==> src/rtl/pwm_ctrl_pkg.sv <==
// Purpose : shared types and defaults for the pwm duty-ramp scheduler blocks.
// Latency : n/a (types and constants only).
// Backpressure: n/a.
// Contents: ramp_state_t (IDLE/RAMP), default duty width N and rate width R.
package pwm_ctrl_pkg;

  // Default duty width; must match the N of the pwm instance being driven.
  localparam int unsigned PWM_N_DEFAULT = 4;

  // Default width of the rate field (pwm periods per LSB, minus one).
  localparam int unsigned PWM_R_DEFAULT = 8;

  // IDLE: duty already equals the target. RAMP: duty is walking toward it.
  typedef enum logic {
    IDLE = 1'b0,
    RAMP = 1'b1
  } ramp_state_t;

endpackage

==> src/rtl/pwm_period_tracker.sv <==
// Purpose : mirrors the pwm phase counter and flags the last step of each pwm period.
// Latency : period_end is combinational from ena/step in the cycle where phase = 2^N-1.
// Backpressure: none; ena=0 freezes the phase and forces period_end low.
//
// Ports:
//   clk        - rising-edge clock
//   rst        - synchronous active-high reset, clears the phase
//   ena        - global enable; phase advances only when high
//   step       - single-cycle pwm counter advance pulse (same net as pwm.step)
//   period_end - high for the step that wraps the phase back to zero
module pwm_period_tracker
  import pwm_ctrl_pkg::*;
#(
  parameter int unsigned N = PWM_N_DEFAULT
) (
  input  logic clk,
  input  logic rst,
  input  logic ena,
  input  logic step,
  output logic period_end
);

  logic [N-1:0] phase;
  logic         advance;

  // A step is only counted when the block is enabled and out of reset, so the
  // phase stays in lock-step with the pwm counter it shadows.
  assign advance = ena && step && !rst;

  always_ff @(posedge clk) begin
    if (rst) begin
      phase <= '0;
    end else if (advance) begin
      phase <= phase + 1'b1;
    end
  end

  // The step that takes phase from all-ones back to zero closes a period.
  assign period_end = advance && (phase == {N{1'b1}});

endmodule

==> src/rtl/pwm_ramp_controller.sv <==
// Purpose : walks the pwm duty toward a requested target, one LSB every (rate+1) pwm periods.
// Latency : accept takes effect at the next edge; duty only changes on period_end edges.
// Backpressure: target_ready = ena & !rst (& !kill when PWM_RAMP_KILL_EN); no internal queueing.
//
// Ports:
//   clk, rst          - rising-edge clock, synchronous active-high reset
//   ena               - global enable; everything holds while low
//   step              - pwm counter advance pulse, shared with the pwm
//   target_duty/valid - requested final duty, handshaked with target_ready
//   rate              - pwm periods per one-LSB duty change, minus one
//   kill              - emergency off (active only with PWM_RAMP_KILL_EN defined)
//   duty              - registered duty for pwm.duty
//   busy              - high while ramping
//   period_end        - single-cycle pulse at each pwm period boundary
//
// Build option: define PWM_RAMP_KILL_EN to make kill force duty/target to zero
// immediately. Without it the kill port is present but has no effect.
module pwm_ramp_controller
  import pwm_ctrl_pkg::*;
#(
  parameter int unsigned N = PWM_N_DEFAULT,
  parameter int unsigned R = PWM_R_DEFAULT
) (
  input  logic         clk,
  input  logic         rst,
  input  logic         ena,
  input  logic         step,
  input  logic [N-1:0] target_duty,
  input  logic         target_valid,
  output logic         target_ready,
  input  logic [R-1:0] rate,
  input  logic         kill,
  output logic [N-1:0] duty,
  output logic         busy,
  output logic         period_end
);

  ramp_state_t  state;
  logic [N-1:0] duty_q;
  logic [N-1:0] target_q;
  logic [R-1:0] rate_cnt;

  logic         kill_act;
  logic         accept;
  logic [N-1:0] eff_target;
  logic         moving;
  logic         going_up;
  logic         rate_hit;
  logic [N-1:0] duty_stepped;

  // ---------------------------------------------------------------------------
  // Period boundary detection, shared with other pwm schedulers.
  // ---------------------------------------------------------------------------
  pwm_period_tracker #(
    .N (N)
  ) u_tracker (
    .clk        (clk),
    .rst        (rst),
    .ena        (ena),
    .step       (step),
    .period_end (period_end)
  );

`ifdef PWM_RAMP_KILL_EN
  assign kill_act = kill;
`else
  // kill is deliberately ignored in this build.
  logic unused_kill;
  assign unused_kill = kill;
  assign kill_act    = 1'b0;
`endif

  // ---------------------------------------------------------------------------
  // Target handshake
  // ---------------------------------------------------------------------------
  assign target_ready = ena && !rst && !kill_act;
  assign accept       = target_valid && target_ready;

  // A target accepted this cycle already steers a coincident period_end, so
  // direction and end-of-ramp tests look through to the incoming value.
  assign eff_target = accept ? target_duty : target_q;
  assign moving     = (eff_target != duty_q);
  assign going_up   = (eff_target > duty_q);

  // Greater-or-equal rather than equal: if rate is lowered below the current
  // count, the next comparison still fires instead of running the counter
  // all the way around.
  assign rate_hit = (rate_cnt >= rate);

  // One LSB toward the target, clamped at both rails so duty can never wrap.
  always_comb begin
    duty_stepped = duty_q;
    if (going_up) begin
      if (duty_q != {N{1'b1}}) begin
        duty_stepped = duty_q + 1'b1;
      end
    end else begin
      if (duty_q != '0) begin
        duty_stepped = duty_q - 1'b1;
      end
    end
  end

  // ---------------------------------------------------------------------------
  // Ramp state machine
  // ---------------------------------------------------------------------------
  always_ff @(posedge clk) begin
    if (rst) begin
      state    <= IDLE;
      duty_q   <= '0;
      target_q <= '0;
      rate_cnt <= '0;
    end else if (kill_act) begin
      // Emergency off does not wait for a period boundary.
      state    <= IDLE;
      duty_q   <= '0;
      target_q <= '0;
      rate_cnt <= '0;
    end else if (ena) begin
      if (accept) begin
        target_q <= target_duty;
      end

      if (!moving) begin
        // Parking in IDLE always leaves the rate counter at zero, so a fresh
        // ramp starts a full rate interval; a retarget during RAMP keeps it.
        state    <= IDLE;
        rate_cnt <= '0;
      end else if (period_end) begin
        if (rate_hit) begin
          rate_cnt <= '0;
          duty_q   <= duty_stepped;
          state    <= (duty_stepped == eff_target) ? IDLE : RAMP;
        end else begin
          rate_cnt <= rate_cnt + 1'b1;
          state    <= RAMP;
        end
      end else begin
        state <= RAMP;
      end
    end
  end

  assign duty = duty_q;
  // Gated with rst so busy reads low throughout a reset cycle.
  assign busy = (state == RAMP) && !rst;

endmodule

==> config.mk <==
export PLATFORM = asap7
export DESIGN_NAME = pwm_ramp_controller
export DESIGN_NICKNAME = d
export VERILOG_FILES = /design/src/rtl/pwm_ctrl_pkg.sv /design/src/rtl/pwm_period_tracker.sv /design/src/rtl/pwm_ramp_controller.sv
export SDC_FILE = /design/constraint.sdc
export NUM_CORES = 1
export LEC_CHECK = 0
export BUFFER_PORTS_ARGS = -buffer_cell BUFx2_ASAP7_75t_R
export CAP_MARGIN = 0
export CORE_ASPECT_RATIO = 1.25
export CORE_UTILIZATION = 55
export CORNER = BC
export CTS_CLUSTER_SIZE = 10
export DETAILED_ROUTE_END_ITERATION = 6
export GPL_TIMING_DRIVEN = 0
export PLACE_DENSITY = 0.87
export RECOVER_POWER = 100
export SLEW_MARGIN = 10
export SYNTH_ARGS = -nofsm -noshare
export SYNTH_HDL_FRONTEND = slang
export SYNTH_HIERARCHICAL = 1
export SYNTH_MINIMUM_KEEP_SIZE = 0
export SYNTH_SLANG_ARGS = --single-unit
==> constraint.sdc <==
# times in ps, capacitances in fF
create_clock -name clk -period 360 [get_ports clk]
set_clock_uncertainty 15 [all_clocks]
set_input_delay 36 -clock clk [delete_from_list [all_inputs] [get_ports clk]]
set_output_delay 36 -clock clk [all_outputs]
set_load 0.5 [all_outputs]
==> out/qor.yml, run 1 <==
n_fill_cell: 260
whs_ps: 8.01
start_util_pct: 56.8
grt_usage_pct: 7.23
critPathKind: "flop to flop"
endpoint_kind: "flop"
synthDistinctLibCells: 37
drive_gt1_share_pct: 42.0
m4_wirelength_um: 27
synthFlopType: "DFFHQNx1"
clock-root-buffer: "BUFx2"
synth_xor_area_share_pct: 4.61
ff_latch_area_um2: 6.12
combPwrFrac_pct: 28.0
synth.avg_cell_area_um2: 0.124
setup_viol: 0
avgViaCountPerCell: 6.55
yosys-top-cells-count: "DFFHQNx1 (21), INVx1 (21), AND2x2 (13), NAND2x1 (13), OA21x2 (12)"
fin_cells: 278
drv_cap: 0
drt_wl_total_um: 410
clock_latency_ps: 36
p_int_mw: 0.150
synth_seq_cells: 21
synth_area_leader_cell: "DFFHQNx1"
rows: 27
clkTransAtPathRegs_ps: 29
nets: 243
switching_share_pct: 29.0
h-tree-depth: 1
p_leak_nw: 18.0
cts-buffers-inserted: 3
post-route-util_pct: 65.5
yosysSeqAreaShare_pct: 25.1
dp_hpwl_um: 335
antenna_cells: 0
clkPwrFrac_pct: 27.9
portBuffers: 23
synthSimpleGateAreaFrac_pct: 28.2
pwr-share-seq_pct: 44.1
gr-total-overflow: 0
post-route-min-period_ps: 332
hold_viol: 0
post-route-period-util_pct: 92.2
synth-compound-area-share_pct: 33.5
wirelength_m2_um: 144
dr_total_vias: 1822
outcome: "finished clean"
power_mw: 0.211
routed-wl-m3_um: 220
slew-limit-headroom_pct: 83.7
ys_async_sr_fraction_pct: 0
drtIter0Drc: 17
power_density_nw_per_um2: 7510
vdd_drop_max_uv: 3720
critPathRequiredTime_ps: 374
crit_fanout: 9
synth_comb_area_leader: "compound AO/OA/AOI/OAI gates"
cts_buffer_depth: 2
place_congestion: 0.503
grt_pass1_wl_um: 708
synth_area_um2: 24.4
postCtsResizedCells: 0
hold_path_class: "input port to flop"
synth_fa_ha_area_share_pct: 1.62
worst_pin_slew_ps: 52.0
drv_slew: 0
grt_pass1_vias: 1762
yosysWarnings: 33
cts_sinks: 21
grt_max_degree: 13
cp-start-kind: "flop"
drc: 0
synthCells: 196
die-width_um: 7.95
finalSetupTns_ps: 0
multiInputGateArea_um2: 16.5
power_switching_mw: 0.0611
areaGrowthSynthToFinish_pct: 15.4
die_h_um: 9.44
synth_top_area_share_pct: 25.1
avgRoutedWirePerCell_um: 1.47
pin_count: 25
dp.cells: 273
ant_nets: 0
fp.coreArea_um2: 42.9
first_pass_iters: 2
fmax_mhz: 3010
die_area_um2: 75.1
synth_nets: 214
synth.area.top_cells: "DFFHQNx1 (25%), AOI211x1 (5.0%), OA21x2 (5.0%), AND2x2 (4.7%), NAND2x1 (4.7%)"
cts_tree: "done"
cp.arrival_ps: 346
rsz0062_at_grt: "false"
[kinds of logic after synthesis]
family,after synthesis
AND/OR/NAND/NOR,72
adder cells (fa/ha/maj),3
buffers and inverters,30
XOR/XNOR,7
AO/OA/AOI/OAI,63
flip-flops,21
[cell type report]
class / instances / area share (%)
Multi-Input combinational cell: 145 / 58.9
Sequential cell: 21 / 21.8
Timing Repair Buffer: 24 / 6.22
Tap cell: 54 / 5.60
Inverter: 23 / 3.58
Buffer: 7 / 2.33
Clock buffer: 4 / 1.61
[flip-flops by register name, indices dropped and copies added (netlist names)]
name and flops:
u_tracker/phase 4, rate_cnt 8, target_q 4, state 1, duty 4
[cell usage in the layout, fill, tap and decap left out, types with 4 or more instances in the layout]
master,n
AND2x2,13
AND3x1,9
AND4x1,6
AO21x1,9
AO221x1,4
AOI211x1,7
AOI21x1,6
BUFx2,32
DFFHQNx1,21
INVx1,23
NAND2x1,13
NOR2x1,9
OA211x2,7
OA21x2,12
OAI21x1,7
OR3x1,5
OR4x1,6
XNOR2x2,4
[through the flow]
step | area [µm²] | setup WS (ps)
after CTS | 28.1 | 41.2
after global routing | 28.1 | 18.7
final | 28.1 | 27.9
after global placement | 27.6 | 33.9
after detailed placement | 27.6 | 32.9
after floorplan | 24.4 | 55.9
[critical path: stages, from the launching register on]
cell,delay (ps)
DFFHQNx1,55
INVx1,33
AO211x2,26
AND4x1,22
AND4x1,25
BUFx6f,17
OA211x2,24
OAI21x1,16
OR5x2,48
XOR2x2,27
AND2x2,14
[power groups by stage]
stage	clock network [mW]	logic, mW	registers (mW)
final	0.0589	0.0591	0.0930
after global routing	0.0625	0.0616	0.0933
after CTS	0.0604	0.0593	0.0931
after detailed placement	0	0.0589	0.0966
after global placement	0	0.0586	0.0965
after floorplan	0	0.0492	0.0964
[per-layer routing]
layer  vias to the layer above  part of all wire [%]  GRT usage [%]
M1                         762                     -              -
M2                         972                    35           15.0
M3                          69                    54           15.7
M4                          19                   6.6           1.90
M5                           0                   4.1           2.21
M6                           0                     0              0
M7                           -                     0              0
[worst paths after layout]
| path | from | to | slack (ps) | cells after the start |
|---|---|---|---|---|
| worst max-delay path | duty[3] | rate_cnt[5] | 28 | 10 |
| worst min-delay path | rst | u_tracker/phase[1] | 8 | 3 |
| worst max register to register | duty[3] | rate_cnt[5] | 28 | 10 |
| worst min register to register | rate_cnt[7] | rate_cnt[7] | 24 | 1 |
[repair_timing]
| action | 4_1_cts | 5_1_grt |
|---|---|---|
| setup buffers | 0 | 0 |
| endpoints found under the hold margin | 1 | 0 |
| hold buffers | 1 | 0 |
No activity file was read; power rests on OpenSTA's default activity.
==> run 2, diff against run 1 <==
--- a/config.mk
+++ b/config.mk
@@ -5,11 +5,12 @@
 export SDC_FILE = /design/constraint.sdc
 export NUM_CORES = 1
 export LEC_CHECK = 0
-export BUFFER_PORTS_ARGS = -buffer_cell BUFx2_ASAP7_75t_R
+export BUFFER_PORTS_ARGS = -buffer_cell BUFx3_ASAP7_75t_R
 export CAP_MARGIN = 0
 export CORE_ASPECT_RATIO = 1.25
 export CORE_UTILIZATION = 55
 export CORNER = BC
+export CTS_BUF_LIST = BUFx4_ASAP7_75t_R
 export CTS_CLUSTER_SIZE = 10
 export DETAILED_ROUTE_END_ITERATION = 6
 export GPL_TIMING_DRIVEN = 0
==> out/qor.yml, run 2 (same netlist as run 1, synthesis figures left out) <==
multiInputGateArea_um2: 16.5  # -0.35%
fp.coreArea_um2: 42.9  # unchanged
cts-buffers-inserted: 3  # unchanged
power_density_nw_per_um2: 7210  # -4.0%
crit_fanout: 9  # unchanged
first_pass_iters: 3  # +1
hold_viol: 0  # unchanged
rr_worst_depth: 10  # unchanged
m4_wirelength_um: 26  # -3.7%
cp.arrival_ps: 350  # +4 ps
worstPathCellList: "INVx1 > AO211x2 > AND4x1 > AND4x1 > BUFx6f > OA211x2 > OAI21x1 > OR5x2 > XOR2x2 > AND2x2"
grt_usage_pct: 7.28  # +0.046 points
routed-wl-m3_um: 222  # +0.91%
timing.critical_path.slowest_cell_delay_ps: 53  # -2 ps
cts_sinks: 21  # unchanged
gr-total-overflow: 0  # unchanged
cpMostUsedCell: "AND4x1"
h-tree-depth: 1  # unchanged
rows: 27  # unchanged
cts_buffer_depth: 2  # unchanged
pin_count: 25  # unchanged
drt_wl_total_um: 414  # +0.98%
n_fill_cell: 251  # -3.5%
post-route-period-util_pct: 92.3  # about the same
postCtsSetupRepairBufs: 0  # unchanged
outcome: "finished clean"
vdd_drop_max_uv: 3960  # +6.5%
dp_hpwl_um: 338  # +1.0%
avgViaCountPerCell: 6.55  # unchanged
clock-root-buffer: "BUFx4"
place_area_um2: 27.9  # +1.2%
critPathKind: "flop to flop"
grt_max_degree: 13  # unchanged
final_area_um2: 28.2  # +0.31%
grtUsagem3_pct: 16.3  # +0.59 points
setup_viol: 0  # unchanged
largest_reg_flops: 8  # unchanged
start_util_pct: 56.8  # unchanged
p_leak_nw: 18.2  # +0.98%
finalSetupTns_ps: 0  # unchanged
die_area_um2: 75.1  # unchanged
fmax_mhz: 3010  # about the same
crit_start: "duty[3]"
final_cell_mix: "INVx1 (23), DFFHQNx1 (21), BUFx3 (16)"
grt_pass1_vias: 1775  # +0.74%
combPwrFrac_pct: 29.6  # +1.6 points
hold_path_class: "input port to flop"
cts_tree: "done"
mostFrequentLayoutCell: "INVx1"
endpoint_kind: "flop"
worst_pin_slew_ps: 51.1  # -0.874 ps
drive_gt1_share_pct: 42.0  # unchanged
slew-limit-headroom_pct: 84.0  # +0.27 points
grt_pass1_wl_um: 715  # +0.99%
rsz0062_at_grt: "false"
crit_end: "rate_cnt[5]"
slowest_stage: "DFFHQNx1"
postCtsResizedCells: 0  # unchanged
areaGrowthSynthToFinish_pct: 15.7
drtIter0Drc: 36  # +19
drv_cap: 0  # unchanged
top_usage_layer: "M3"
die-width_um: 7.95  # unchanged
drv_slew: 0  # unchanged
cp-start-kind: "flop"
ff_latch_area_um2: 6.12  # unchanged
dr_total_vias: 1822  # unchanged
use_m4_pct: 1.79  # -0.12 points
clkPwrFrac_pct: 24.5  # -3.4 points
post-route-min-period_ps: 332  # +0.239 ps
critPathRequiredTime_ps: 378  # +4 ps
reg2reg_from: "duty[3]"
antenna_cells: 0  # unchanged
drc: 0  # unchanged
wirelength_m2_um: 150  # +4.2%
power_switching_mw: 0.0613  # +0.20%
switching_share_pct: 30.1  # +1.2 points
reg2reg_slack_ps: 28  # about the same
ant_nets: 0  # unchanged
place_congestion: 0.503  # about the same
largest-register: "rate_cnt"
clock_latency_ps: 40  # +4 ps
p_int_mw: 0.142  # -5.2%
power_mw: 0.203  # -3.7%
die_h_um: 9.44  # unchanged
nets: 243  # unchanged
clkTransAtPathRegs_ps: 19  # -10 ps
avgRoutedWirePerCell_um: 1.49  # +0.98%
reg2reg_to: "rate_cnt[5]"
use_m2_pct: 14.8  # -0.20 points
portBuffers: 23  # unchanged
pwr-share-seq_pct: 45.8  # +1.7 points
[run 2: cell types whose count changed in the layout (fill, tap and decap cells not counted)]
| cell | change |
|---|---|
| BUFx2 | -19 |
| BUFx3 | +16 |
| BUFx4 | +3 |
| AND2x2 | +1 |
| AND2x4 | -1 |
| BUFx12 | -1 |
| INVx2 | +1 |
[run 2: worst min-delay path by stage]
stage / from / endpoint / slack (ps) / depth (start not counted)
after global routing: rst / u_tracker/phase[1] / 7 / 3
final: rst / u_tracker/phase[1] / 6 / 3
after CTS: rst / u_tracker/phase[1] / 3 / 3
after global placement: rate_cnt[7] / rate_cnt[7] / 23 / 1
after floorplan: rst / u_tracker/phase[1] / 16 / 1
after detailed placement: rate_cnt[7] / rate_cnt[7] / 23 / 1
[run 2: cell type report]
cell class | count | area share [%]
clock buffers | 3 | 1.09
flip-flops and latches | 21 | 21.7
repair buffers | 24 | 7.03
well taps | 54 | 5.58
plain buffers | 7 | 2.33
clock inverters | 1 | 0.207
inverters | 23 | 3.57
multi-input cells | 145 | 58.5
[run 2: critical path: cells and delay by family (launching register included)]
family / cells / cell delay [ps]
AND/OR/NAND/NOR: 4 / 109
AO/OA/AOI/OAI: 3 / 67
flip-flops: 1 / 53
buffers and inverters: 2 / 50
XOR/XNOR: 1 / 27
[run 2: routing by layer]
layer,vias up,part of all wire [%]
M6,0,0
M5,0,3.1
M4,20,6.3
M1,762,-
M2,959,36
M7,-,0
M3,81,54
[run 2: power by group through the flow]
stage                     clock (mW)  combinational (mW)  sequential [mW]
final                         0.0498              0.0603           0.0932
after global routing          0.0519              0.0629           0.0933
after floorplan                    0              0.0492           0.0964
after detailed placement           0              0.0606           0.0966
after global placement             0              0.0601           0.0965
after CTS                     0.0503              0.0610           0.0932
[run 2: metrics by stage]
step | hold WS, ps | instances | setup slack (ps) | utilization [%]
floorplan | 16.3 | 196 | 55.9 | -
global placement | 22.8 | 273 | 36.2 | 65.1
detailed placement | 23.2 | 273 | 33.2 | 65.1
CTS | 3.28 | 278 | 40.5 | 66.2
global route | 6.95 | 278 | 19.0 | 65.7
finish | 5.51 | 278 | 27.7 | 65.7
[run 2: timing repair]
item / 4_1_cts / 5_1_grt
setup endpoints to repair: 0 / 0
hold buffers: 1 / 0
hold endpoints to repair: 1 / 0
==> run 3, diff against run 2 <==
--- a/config.mk
+++ b/config.mk
@@ -8,13 +8,13 @@
 export BUFFER_PORTS_ARGS = -buffer_cell BUFx3_ASAP7_75t_R
 export CAP_MARGIN = 0
 export CORE_ASPECT_RATIO = 1.25
-export CORE_UTILIZATION = 55
+export CORE_UTILIZATION = 56
 export CORNER = BC
 export CTS_BUF_LIST = BUFx4_ASAP7_75t_R
 export CTS_CLUSTER_SIZE = 10
 export DETAILED_ROUTE_END_ITERATION = 6
 export GPL_TIMING_DRIVEN = 0
-export PLACE_DENSITY = 0.87
+export PLACE_DENSITY = 0.88
 export RECOVER_POWER = 100
 export SLEW_MARGIN = 10
 export SYNTH_ARGS = -nofsm -noshare
==> out/qor.yml, run 3 (same netlist as run 1, synthesis figures left out) <==
highest_layer: "M5"
clkPwrFrac_pct: 26.3  # +1.8 points
setup_viol: 0  # unchanged
cp-start-kind: "flop"
cp.arrival_ps: 350  # about the same
nets: 243  # unchanged
min_path_cells: 3  # unchanged
h-tree-depth: 1  # unchanged
vdd_drop_max_uv: 3540  # -11%
reg2reg_slack_ps: 30  # +2 ps
dp_hpwl_um: 353  # +4.3%
worst_pin_slew_ps: 53.2  # +2.09 ps
place_congestion: 0.496  # -1.4%
rsz0062_at_grt: "false"
post-route-min-period_ps: 330  # -2.18 ps
drv_cap: 0  # unchanged
die_h_um: 9.37  # -0.70%
areaGrowthSynthToFinish_pct: 15.9
holdPathEnd: "u_tracker/phase[1]"
post-route-period-util_pct: 91.7  # -0.61 points
drive_gt1_share_pct: 42.0  # unchanged
switching_share_pct: 29.1  # -1.0 points
clock-root-buffer: "BUFx4"
routed-wl-m3_um: 239  # +7.7%
outcome: "finished clean"
hold_path_class: "input port to flop"
final_cell_mix: "INVx1 (23), DFFHQNx1 (21), BUFx3 (16)"
dr_total_vias: 1815  # -0.38%
hp-start: "rst"
drv_slew: 0  # unchanged
m4_wirelength_um: 27  # +3.8%
n_fill_cell: 257  # +2.4%
wirelength_m2_um: 151  # +0.67%
antenna_cells: 0  # unchanged
grt_usage_pct: 7.91  # +0.64 points
rr_worst_depth: 10  # unchanged
place_area_um2: 27.9  # unchanged
largest-register: "rate_cnt"
largest_reg_flops: 8  # unchanged
drt_wl_total_um: 436  # +5.3%
critPathKind: "flop to flop"
grt_pass1_vias: 1833  # +3.3%
endpoint_kind: "flop"
avgRoutedWirePerCell_um: 1.57  # +5.3%
pre_cts_ws_ps: 35.3  # +2.05 ps
clock_latency_ps: 40  # about the same
pin_count: 25  # unchanged
cts-buffers-inserted: 3  # unchanged
finalSetupTns_ps: 0  # unchanged
slew-limit-headroom_pct: 83.4  # -0.65 points
avgViaCountPerCell: 6.53  # -0.38%
critPathRequiredTime_ps: 379  # +2 ps
p_int_mw: 0.148  # +4.0%
pwr-share-seq_pct: 44.7  # -1.1 points
postCtsResizedCells: 0  # unchanged
whs_ps: 6.32  # +0.810 ps
setup_slack_ps: 29.9  # +2.18 ps
mostFrequentLayoutCell: "INVx1"
crit_fanout: 9  # unchanged
fmax_mhz: 3030  # +0.66%
grt_max_degree: 12  # -1
clkTransAtPathRegs_ps: 18  # about the same
reg2reg_to: "rate_cnt[5]"
final_area_um2: 28.2  # +0.16%
post-route-util_pct: 66.4  # +0.71 points
portBuffers: 23  # unchanged
combPwrFrac_pct: 29.0  # -0.6 points
die_area_um2: 74.0  # -1.4%
grt_pass1_wl_um: 755  # +5.6%
p_leak_nw: 18.2  # +0.24%
die-width_um: 7.90  # -0.67%
first_pass_iters: 4  # +1
ant_nets: 0  # unchanged
rows: 27  # unchanged
gr-total-overflow: 0  # unchanged
power_switching_mw: 0.0607  # -0.95%
drc: 0  # unchanged
hold_viol: 0  # unchanged
fp.coreArea_um2: 42.5  # -0.92%
cts_buffer_depth: 2  # unchanged
drtIter0Drc: 31  # -14%
reg2reg_from: "duty[3]"
cts_sinks: 21  # unchanged
cts_tree: "done"
power_density_nw_per_um2: 7380  # +2.3%
start_util_pct: 57.3  # +0.53 points
run 3: cell types whose count changed in the layout (fill, tap and decap cells not counted):
| cell | previous run | this run |
|---|---|---|
| INVx2 | 1 | 0 |
| BUFx4 | 3 | 4 |
run 3: worst max path at each step:
stage	from	to	cells after the start
3_5_place_dp	ena	rate_cnt[5]	12
4_1_cts	duty[3]	rate_cnt[5]	10
3_3_place_gp	ena	rate_cnt[5]	12
2_1_floorplan	duty[3]	rate_cnt[5]	10
6_report	duty[3]	rate_cnt[5]	10
5_1_grt	duty[3]	rate_cnt[5]	10
run 3: layer usage:
metal	track usage, %	vias up
M1	-	762
M2	16.0	958
M3	17.4	74
M4	1.81	21
M5	2.86	0
M6	0	0
M7	0	-
run 3: cell type report:
type / count / area [µm²] / area share (%)
buffer: 7 / 0.656 / 2.32
clock buffer: 4 / 0.408 / 1.45
inverter: 23 / 1.01 / 3.56
multi-input combinational: 145 / 16.5 / 58.4
sequential: 21 / 6.12 / 21.7
tap: 54 / 1.57 / 5.58
timing repair buffer: 24 / 1.98 / 7.02
run 3: worst max-delay path: stages, from the launching register on:
cell and delay, ps:
DFFHQNx1 52, INVx1 34, AO211x2 27, AND4x1 22
AND4x1 25, BUFx6f 16, OA211x2 24, OAI21x1 17
OR5x2 48, XOR2x2 27, AND2x2 14
run 3: power groups by stage:
| stage | Combinational [mW] | Clock [mW] | Sequential (mW) |
|---|---|---|---|
| 6_report | 0.0604 | 0.0548 | 0.0932 |
| 5_1_grt | 0.0628 | 0.0576 | 0.0933 |
| 4_1_cts | 0.0609 | 0.0552 | 0.0933 |
| 3_5_place_dp | 0.0606 | 0 | 0.0966 |
| 3_3_place_gp | 0.0602 | 0 | 0.0965 |
| 2_1_floorplan | 0.0492 | 0 | 0.0964 |
run 3: what timing repair did:
| action | 4_1_cts | 5_1_grt |
|---|---|---|
| setup buffers | 0 | 0 |
| hold buffers | 1 | 0 |
| hold endpoints to repair | 1 | 0 |
| endpoints found under the setup margin | 0 | 0 |
run 3: per-stage QoR:
stage,power (mW),cells
3_5_place_dp,0.157,273
4_1_cts,0.209,278
2_1_floorplan,0.146,196
6_report,0.208,278
5_1_grt,0.214,278
3_3_place_gp,0.157,273
